--- config.mk ---
export PLATFORM = asap7
export DESIGN_NAME = vector_store_sequencer
export DESIGN_NICKNAME = d
export VERILOG_FILES = /design/src/rtl/vector_store_sequencer.sv
export SDC_FILE = /design/constraint.sdc
export NUM_CORES = 1
export LEC_CHECK = 0
export ABC_AREA = 1
export BUFFER_PORTS_ARGS = -buffer_cell BUFx2_ASAP7_75t_R
export CORE_ASPECT_RATIO = 1.2
export CORE_MARGIN = 1.5
export CORE_UTILIZATION = 40
export CORNER = TC
export DETAILED_ROUTE_END_ITERATION = 8
export PLACE_DENSITY_LB_ADDON = 0.05
export REMOVE_ABC_BUFFERS = 1
export SLEW_MARGIN = 20
export SYNTH_ARGS = -nofsm -noshare
export SYNTH_HDL_FRONTEND = slang
export SYNTH_SLANG_ARGS = --single-unit
export TNS_END_PERCENT = 100
--- constraint.sdc ---
# times in ps, capacitances in fF
create_clock -name clk -period 440 [get_ports clk]
set_clock_uncertainty 15 [all_clocks]
set_input_delay 88 -clock clk [delete_from_list [all_inputs] [get_ports clk]]
set_output_delay 88 -clock clk [all_outputs]
set_load 0.5 [all_outputs]
--- src/rtl/vector_store_sequencer.sv ---
// Serialises one LANES x LANE_W vector result into a byte-wide memory write port, one lane per cycle.
// Optional feature macro VSTORE_MASK_EN adds a lane_mask port; only the enabled lanes are written.
module vector_store_sequencer #(
    parameter int LANES  = 16,
    parameter int LANE_W = 8,
    parameter int ADDR_W = 12
) (
    input  logic                    clk,
    input  logic                    rst,
    input  logic                    start,
    input  logic [ADDR_W-1:0]       base_addr,
    input  logic [LANES*LANE_W-1:0] data_in,
`ifdef VSTORE_MASK_EN
    input  logic [LANES-1:0]        lane_mask,
`endif
    output logic                    mem_we,
    output logic [ADDR_W-1:0]       mem_addr,
    output logic [LANE_W-1:0]       mem_wdata,
    output logic                    busy,
    output logic                    stall,
    output logic                    done
);

    localparam int IDX_W = $clog2(LANES);

    typedef enum logic [1:0] {IDLE, WRITE, DONE} state_t;

    state_t                  state_q, state_d;
    logic [IDX_W-1:0]        idx_q, idx_d;
    logic [ADDR_W-1:0]       base_q;
    logic [LANES*LANE_W-1:0] data_q;
    logic                    capture;

`ifdef VSTORE_MASK_EN
    logic [LANES-1:0] mask_q;
    logic [LANES-1:0] above;
    logic             first_found, next_found;
    logic [IDX_W-1:0] first_idx, next_idx;

    // Returns {found, index of lowest set bit}.
    function automatic logic [IDX_W:0] lowest_set(input logic [LANES-1:0] m);
        logic [IDX_W:0] r;
        r = '0;
        for (int i = LANES - 1; i >= 0; i--) begin
            if (m[i]) r = {1'b1, IDX_W'(i)};
        end
        return r;
    endfunction

    // Lanes still pending after the one currently being written.
    always_comb begin
        for (int i = 0; i < LANES; i++) begin
            above[i] = mask_q[i] && (i > int'(idx_q));
        end
    end

    assign {first_found, first_idx} = lowest_set(lane_mask);
    assign {next_found, next_idx}   = lowest_set(above);
`endif

    always_comb begin
        // NOTE: every signal gets a default before the case so no path leaves one unassigned (no latch).
        state_d = state_q;
        idx_d   = idx_q;
        capture = 1'b0;
        case (state_q)
            IDLE: begin
                if (start) begin
                    capture = 1'b1;
`ifdef VSTORE_MASK_EN
                    state_d = first_found ? WRITE : DONE;
                    idx_d   = first_found ? first_idx : '0;
`else
                    state_d = WRITE;
                    idx_d   = '0;
`endif
                end
            end
            WRITE: begin
`ifdef VSTORE_MASK_EN
                if (next_found) idx_d   = next_idx;
                else            state_d = DONE;
`else
                if (idx_q == IDX_W'(LANES - 1)) state_d = DONE;
                else                            idx_d   = idx_q + 1'b1;
`endif
            end
            DONE: begin
                state_d = IDLE;
                idx_d   = '0;
            end
            default: begin
                state_d = IDLE;
                idx_d   = '0;
            end
        endcase
    end

    // NOTE: sequential state uses non-blocking assignments so all registers update from pre-edge values.
    always_ff @(posedge clk) begin
        if (rst) begin
            state_q <= IDLE;
            idx_q   <= '0;
            base_q  <= '0;
`ifdef VSTORE_MASK_EN
            mask_q  <= '0;
`endif
        end else begin
            state_q <= state_d;
            idx_q   <= idx_d;
            if (capture) begin
                base_q <= base_addr;
`ifdef VSTORE_MASK_EN
                mask_q <= lane_mask;
`endif
            end
        end
    end

    // NOTE: the wide data register is deliberately not reset; it is only observed through mem_we gating.
    always_ff @(posedge clk) begin
        if (capture) data_q <= data_in;
    end

    assign mem_we    = (state_q == WRITE);
    assign mem_addr  = mem_we ? base_q + ADDR_W'(idx_q) : '0;
    assign mem_wdata = mem_we ? data_q[int'(idx_q)*LANE_W +: LANE_W] : '0;
    assign busy      = (state_q != IDLE);
    assign stall     = busy;
    assign done      = (state_q == DONE);

endmodule
==> results of run 1 <==
-- state kept, by name, indices dropped and copies added (netlist names) --
name,count
base_q,12
data_q,128
state_q,2
idx_q,4
-- logic make-up after synthesis --
logic type	Yosys count	share of synthesized area [%]
AOI/OAI and AO/OA	314	29.73
adders and majority gates	1	0.1971
and+or+nand+nor	254	22.30
xor gates and xnor gates	4	0.6476
DFF	146	41.11
buffers and inverters	89	6.012
-- repair_timing --
item / CTS / global route
setup endpoints to repair: 16 / 18
resized for setup: 19 / 19
setup buffers: 6 / 5
gates cloned: 0 / 4
pin swaps: 11 / 13
hold endpoints to repair: 0 / 2
hold buffers: 0 / 1
-- how the worst min path moves through the flow --
stage / startpoint / endpoint / cells past startpoint
global placement: data_q[69] / data_q[69] / 2
CTS: rst / idx_q[1] / 2
finish: data_in[103] / data_q[103] / 2
global route: data_in[103] / data_q[103] / 2
floorplan: data_q[0] / data_q[0] / 2
detailed placement: data_q[1] / data_q[1] / 2
-- cell usage in the layout (no fill, tap or decap), drive strengths merged, types with 5 or more instances in the layout --
cell type / netlist / routed
NOR2: 206 / 206
NAND2: 22 / 22
AO21: 166 / 166
OA21: 69 / 69
INV: 27 / 35
OR3: 13 / 13
AND2: 5 / 5
DFFHQN: 146 / 146
OA211: 13 / 13
AOI21: 47 / 47
OAI21: 18 / 18
BUF: 62 / 215
-- through the flow --
step | utilization, % | setup WS [ps] | setup TNS (ps) | area, µm² | power, µW
after CTS | 48.22 | -42.19 | -369.8 | 121.9 | 1112
final | 49.15 | -32.37 | -183.2 | 124.3 | 1118
after detailed placement | 45.88 | 30.91 | 0 | 116.0 | 751.6
after global placement | 45.88 | 32.44 | 0 | 116.0 | 749.6
after global routing | 49.15 | -51.64 | -432.5 | 124.3 | 1151
after floorplan | - | -475.5 | -41315 | 98.62 | 716.2
-- power breakdown --
part	switching [µW]	leakage [µW]	internal, µW
clock	154	0.00709	210
combinational	114	0.0676	129
sequential	44.4	0.0335	467
total	312	0.108	806
-- area by class of cell --
cell class | instances | share of cell area [%]
repair buffers | 194 | 13.40
inverters | 27 | 1.091
flip-flops and latches | 146 | 34.27
clock buffers | 21 | 3.449
clock inverters | 8 | 0.4927
multi-input cells | 573 | 44.30
well taps | 128 | 3.003
-- per-layer routing --
metal / global-route usage [%] / vias up / routed length, µm
M7: 0 / - / 0
M6: 0 / 0 / 0
M5: 3.320 / 2 / 129
M4: 2.606 / 115 / 173
M3: 15.31 / 351 / 1165
M2: 15.94 / 3921 / 949
M1: - / 2991 / -
-- worst max-delay path, cell delays in order (launching register included) --
cell and delay [ps]:
DFFHQNx2 64, INVx4 12, NAND2x2 14, INVx2 10, FAx1 25, INVx1 20, NAND2x1 16, AOI21x1 20
NAND2x2 20, NOR2x2 21, XOR2x1 33, NOR2x2 11, BUFx3 17
==> reports/qor.txt, run 1 <==
Drt via density: 6.727
Ant diodes: 0
Max_cap viols: 0
Share of layout cells above drive strength 1: 34.47%
Clk Tree Root Cell: BUFx4
Setup WS post-layout: -32.37 ps
Layout area overhead: 20.01%
Initial core utilization: 40.95%
Routed length per placed instance: 2.204 µm
Finished Layout Cells: 1097
Final nets: 1103
Slew Limit Fails: 0
Maximum vdd drop: 2.660 mV
First-pass detailed-route iteration total: 3
Largest net degree at the start of global routing: 91
Yosys reg bits: 146
FF-to-FF path depth: 5
Worst-Margin Slew: 235.6 ps
Hold Fails Final Rpt: 0
Worst r2r src: state_q[1]
Multi-input logic area: 55.05 µm²
FF-to-FF setup slack: 95 ps
Final period utilization: 107.4%
DIE WIDTH: 17.69 µm
Number of global-route vias before repair: 7161
# fillers: 1415
Core area: 252.9 µm²
Post-layout min period: 472.4 ps
Total gr overflow: 0
Synth top cells by count: NOR2x1 (202), AO21x1 (166), DFFHQNx1 (146), OA21x2 (69), BUFx2 (51)
Slew HR: 26.39%
Cell variety after synth: 30
Cells after synthesis: 808
Clock Path Buffers: 2
Crit path launch type: flop
RSZ-0062 raised after global routing: true
Sequential element share of the synthesized area: 41.11%
Fmax: 2.117 GHz
I/O Pins: 167
Placer congestion estimate: 0.5455
CTS clk-pin slew, worst paths: 15 ps
Setup crit end kind: primary output
Hpwl dp: 1.588 mm
Failing checks: negative setup slack
Storage cell area: 42.59 µm²
Worst setup path category: reg -> out
Leak pwr: 0.1082 µW
Worst EP required: 337 ps
First-pass GRT wire length: 3.608 mm
Residual DRC: 0
Class of the worst hold path: in -> reg
Die height: 20.63 µm
CTS Sinks: 146
I/O Buffers: 166
Initial drt markers: 142
Hold slack: 8.399 ps
Crit path DAT: 369 ps
DRT Wirelength: 2.418 mm
CTS buffer count: 17
Worst setup path end: mem_addr[7]
Skew-Pair Late Insertion Delay: 84 ps
Synth top area cells: DFFHQNx1 (41%), NOR2x1 (17%), AO21x1 (14%), OA21x2 (6.8%), AOI21x1 (5.3%)
Synthesized cell area: 103.6 µm²
Rows: 64
Crit. Startpoint: idx_q[0]
Synth top area share: 41.11%
Setup violations, final: 10
Total number of vias: 7380
Ys flop type: DFFHQNx1
Dpl cells: 1052
Post-synth ARST share: 0%
Top cell type by total area after synthesis: DFFHQNx1
Power Dens Cells: 8997 mW/mm²
Dominant cell by count in the synthesized netlist: NOR2x1
Htree depth: 4
CTS tree: built
Synth Area per Inst: 0.1282 µm²
Crit path max fanout: 4
Antenna viol nets, final: 0
Die area: 364.8 µm²
Yosys warns: 1
GRT Util Overall: 7.619%
FF-to-FF End: data_q[22]
Status: finished, violations left
Power figures use the tool's default switching activity.
==> run 2: changes to the inputs <==
Settings changed: TNS_END_PERCENT 100 to 1.
==> reports/qor.txt, run 2 (same netlist as run 1, synthesis figures left out) <==
Maximum vdd drop: 2.657 mV (-0.12%)
Skew-Pair Late Insertion Delay: 84 ps (about the same)
CP max stage cell: DFFHQNx1
GRT Util Overall: 7.608% (-0.011 points)
Slew Limit Fails: 0 (unchanged)
Final Cell Area: 122.2 µm² (-1.7%)
Max_cap viols: 0 (unchanged)
Final Core Density: 48.31% (-0.84 points)
Die area: 364.8 µm² (unchanged)
Clk Tree Root Cell: BUFx4
Crit path DAT: 370 ps (about the same)
Post-layout min period: 473.0 ps (+0.6153 ps)
First-pass detailed-route iteration total: 3 (unchanged)
I/O Buffers: 166 (unchanged)
Final period utilization: 107.5% (+0.14 points)
M2 wire length: 897 µm (-5.5%)
CTS Sinks: 146 (unchanged)
Residual DRC: 0 (unchanged)
Class of the worst hold path: in -> reg
DRT Wirelength: 2.292 mm (-5.2%)
Status: finished, violations left
Initial core utilization: 40.95% (unchanged)
RSZ-0062 raised after global routing: true
Top flop regs: data_q x128, base_q x12, idx_q x4
Slew HR: 23.96% (-2.4 points)
DIE WIDTH: 17.69 µm (unchanged)
Most common cell after layout, fill and taps aside: NOR2x1
Placer congestion estimate: 0.5455 (unchanged)
Leak pwr: 0.1037 µW (-4.1%)
I/O Pins: 167 (unchanged)
Largest net degree at the start of global routing: 91 (unchanged)
Worst EP required: 337 ps (about the same)
Setup crit end kind: primary output
Hold Fails Final Rpt: 0 (unchanged)
CTS tree: built
Routed length per placed instance: 2.105 µm (-4.5%)
Setup violations, final: 16 (+6)
Clock Path Buffers: 2 (unchanged)
Dpl cells: 1052 (unchanged)
Commonest cells after routing, fill and taps aside: NOR2x1 (202), AO21x1 (166), BUFx2 (163)
Antenna viol nets, final: 0 (unchanged)
Share of layout cells above drive strength 1: 33.61% (-0.86 points)
Worst path cell trace: INVx2 -> NAND2x2 -> INVx2 -> FAx1 -> INVx1 -> NAND2x1 -> AOI21x1 -> NAND2x2 -> NOR2x2 -> XOR2x1 -> NOR2x2 -> BUFx3
Fmax: 2.114 GHz (-0.13%)
Core area: 252.9 µm² (unchanged)
Rows: 64 (unchanged)
Total gr overflow: 0 (unchanged)
Setup WS post-layout: -32.99 ps (-0.6153 ps)
Crit path launch type: flop
CTS buffer count: 17 (unchanged)
Htree depth: 4 (unchanged)
Final nets: 1095 (-0.73%)
Max FFs per register: 128 (unchanged)
Power Dens Cells: 9056 mW/mm² (+0.65%)
DP Area: 116.0 µm² (unchanged)
First-pass GRT wire length: 3.602 mm (-0.17%)
Layout area overhead: 17.96%
Finished Layout Cells: 1089 (-0.73%)
M3 WL post-DR: 1.114 mm (-4.4%)
Worst-Margin Slew: 243.3 ps (+7.755 ps)
Failing checks: negative setup slack
Hpwl dp: 1.588 mm (unchanged)
CP peak stage delay: 58 ps (-5 ps)
Number of global-route vias before repair: 7158 (-0.042%)
Crit path max fanout: 4 (unchanged)
Total number of vias: 7274 (-1.4%)
M4 wire len: 150 µm (-13%)
Worst setup path category: reg -> out
Most flops, register: data_q
Initial drt markers: 117 (-18%)
Pre-CTS worst setup slack: 30.91 ps (unchanged)
Die height: 20.63 µm (unchanged)
Ant diodes: 0 (unchanged)
CTS clk-pin slew, worst paths: 16 ps (about the same)
Drt via density: 6.680 (-0.71%)
## run 2: area by class of cell
class | instances | area, µm²
clock buffer | 21 | 4.287
clock inverter | 8 | 0.6124
fill | 1412 | 130.7
inverter | 27 | 1.341
multi-input combinational | 573 | 54.88
sequential | 146 | 42.59
tap | 128 | 3.732
timing repair buffer | 186 | 14.73
## run 2: final timing paths
kind / from / end / slack (ps) / cells past startpoint
hold reg to reg: data_q[102] / data_q[102] / 56 / 2
setup / recovery: base_q[0] / mem_addr[7] / -33 / 12
setup reg to reg: state_q[1] / data_q[106] / 92 / 5
hold / removal: data_in[103] / data_q[103] / 9 / 2
## run 2: stage by stage
step                hold slack, ps  TNS, ps  power (µW)
finish                       8.694   -317.6        1106
CTS                          1.374   -369.9        1112
detailed placement           55.68        0       751.6
global placement             55.84        0       749.6
global route                 1.823   -594.7        1139
floorplan                    54.35   -41315       716.2
## run 2: worst max-delay path: cells and delay by family, from the launching register on
family	cells	cell delay (ps)
buf+inv	4	61
fa+ha+maj	1	25
xor+xnor	1	33
flops	1	58
compound gates	1	21
simple gates	5	85
## run 2: power by group
part | switching (µW) | internal [µW]
logic | 111 | 121
registers | 44.0 | 467
clock network | 154 | 210
total | 309 | 798
## run 2: timing repair
item / 4_1_cts / 5_1_grt
pin swaps: 6 / 6
hold endpoints to repair: 0 / 2
setup endpoints to repair: 16 / 18
cloned: 0 / 0
setup buffers: 5 / 2
resized for setup: 14 / 7
hold buffers: 0 / 1
## run 2: per-layer routing
metal / GRT usage, % / vias to the layer above / part of all wire (%)
M2: 15.87 / 3867 / 39
M6: 0 / 0 / 0
M1: - / 2975 / -
M4: 2.606 / 109 / 6.5
M5: 3.320 / 2 / 5.6
M3: 15.31 / 321 / 49
M7: 0 / - / 0
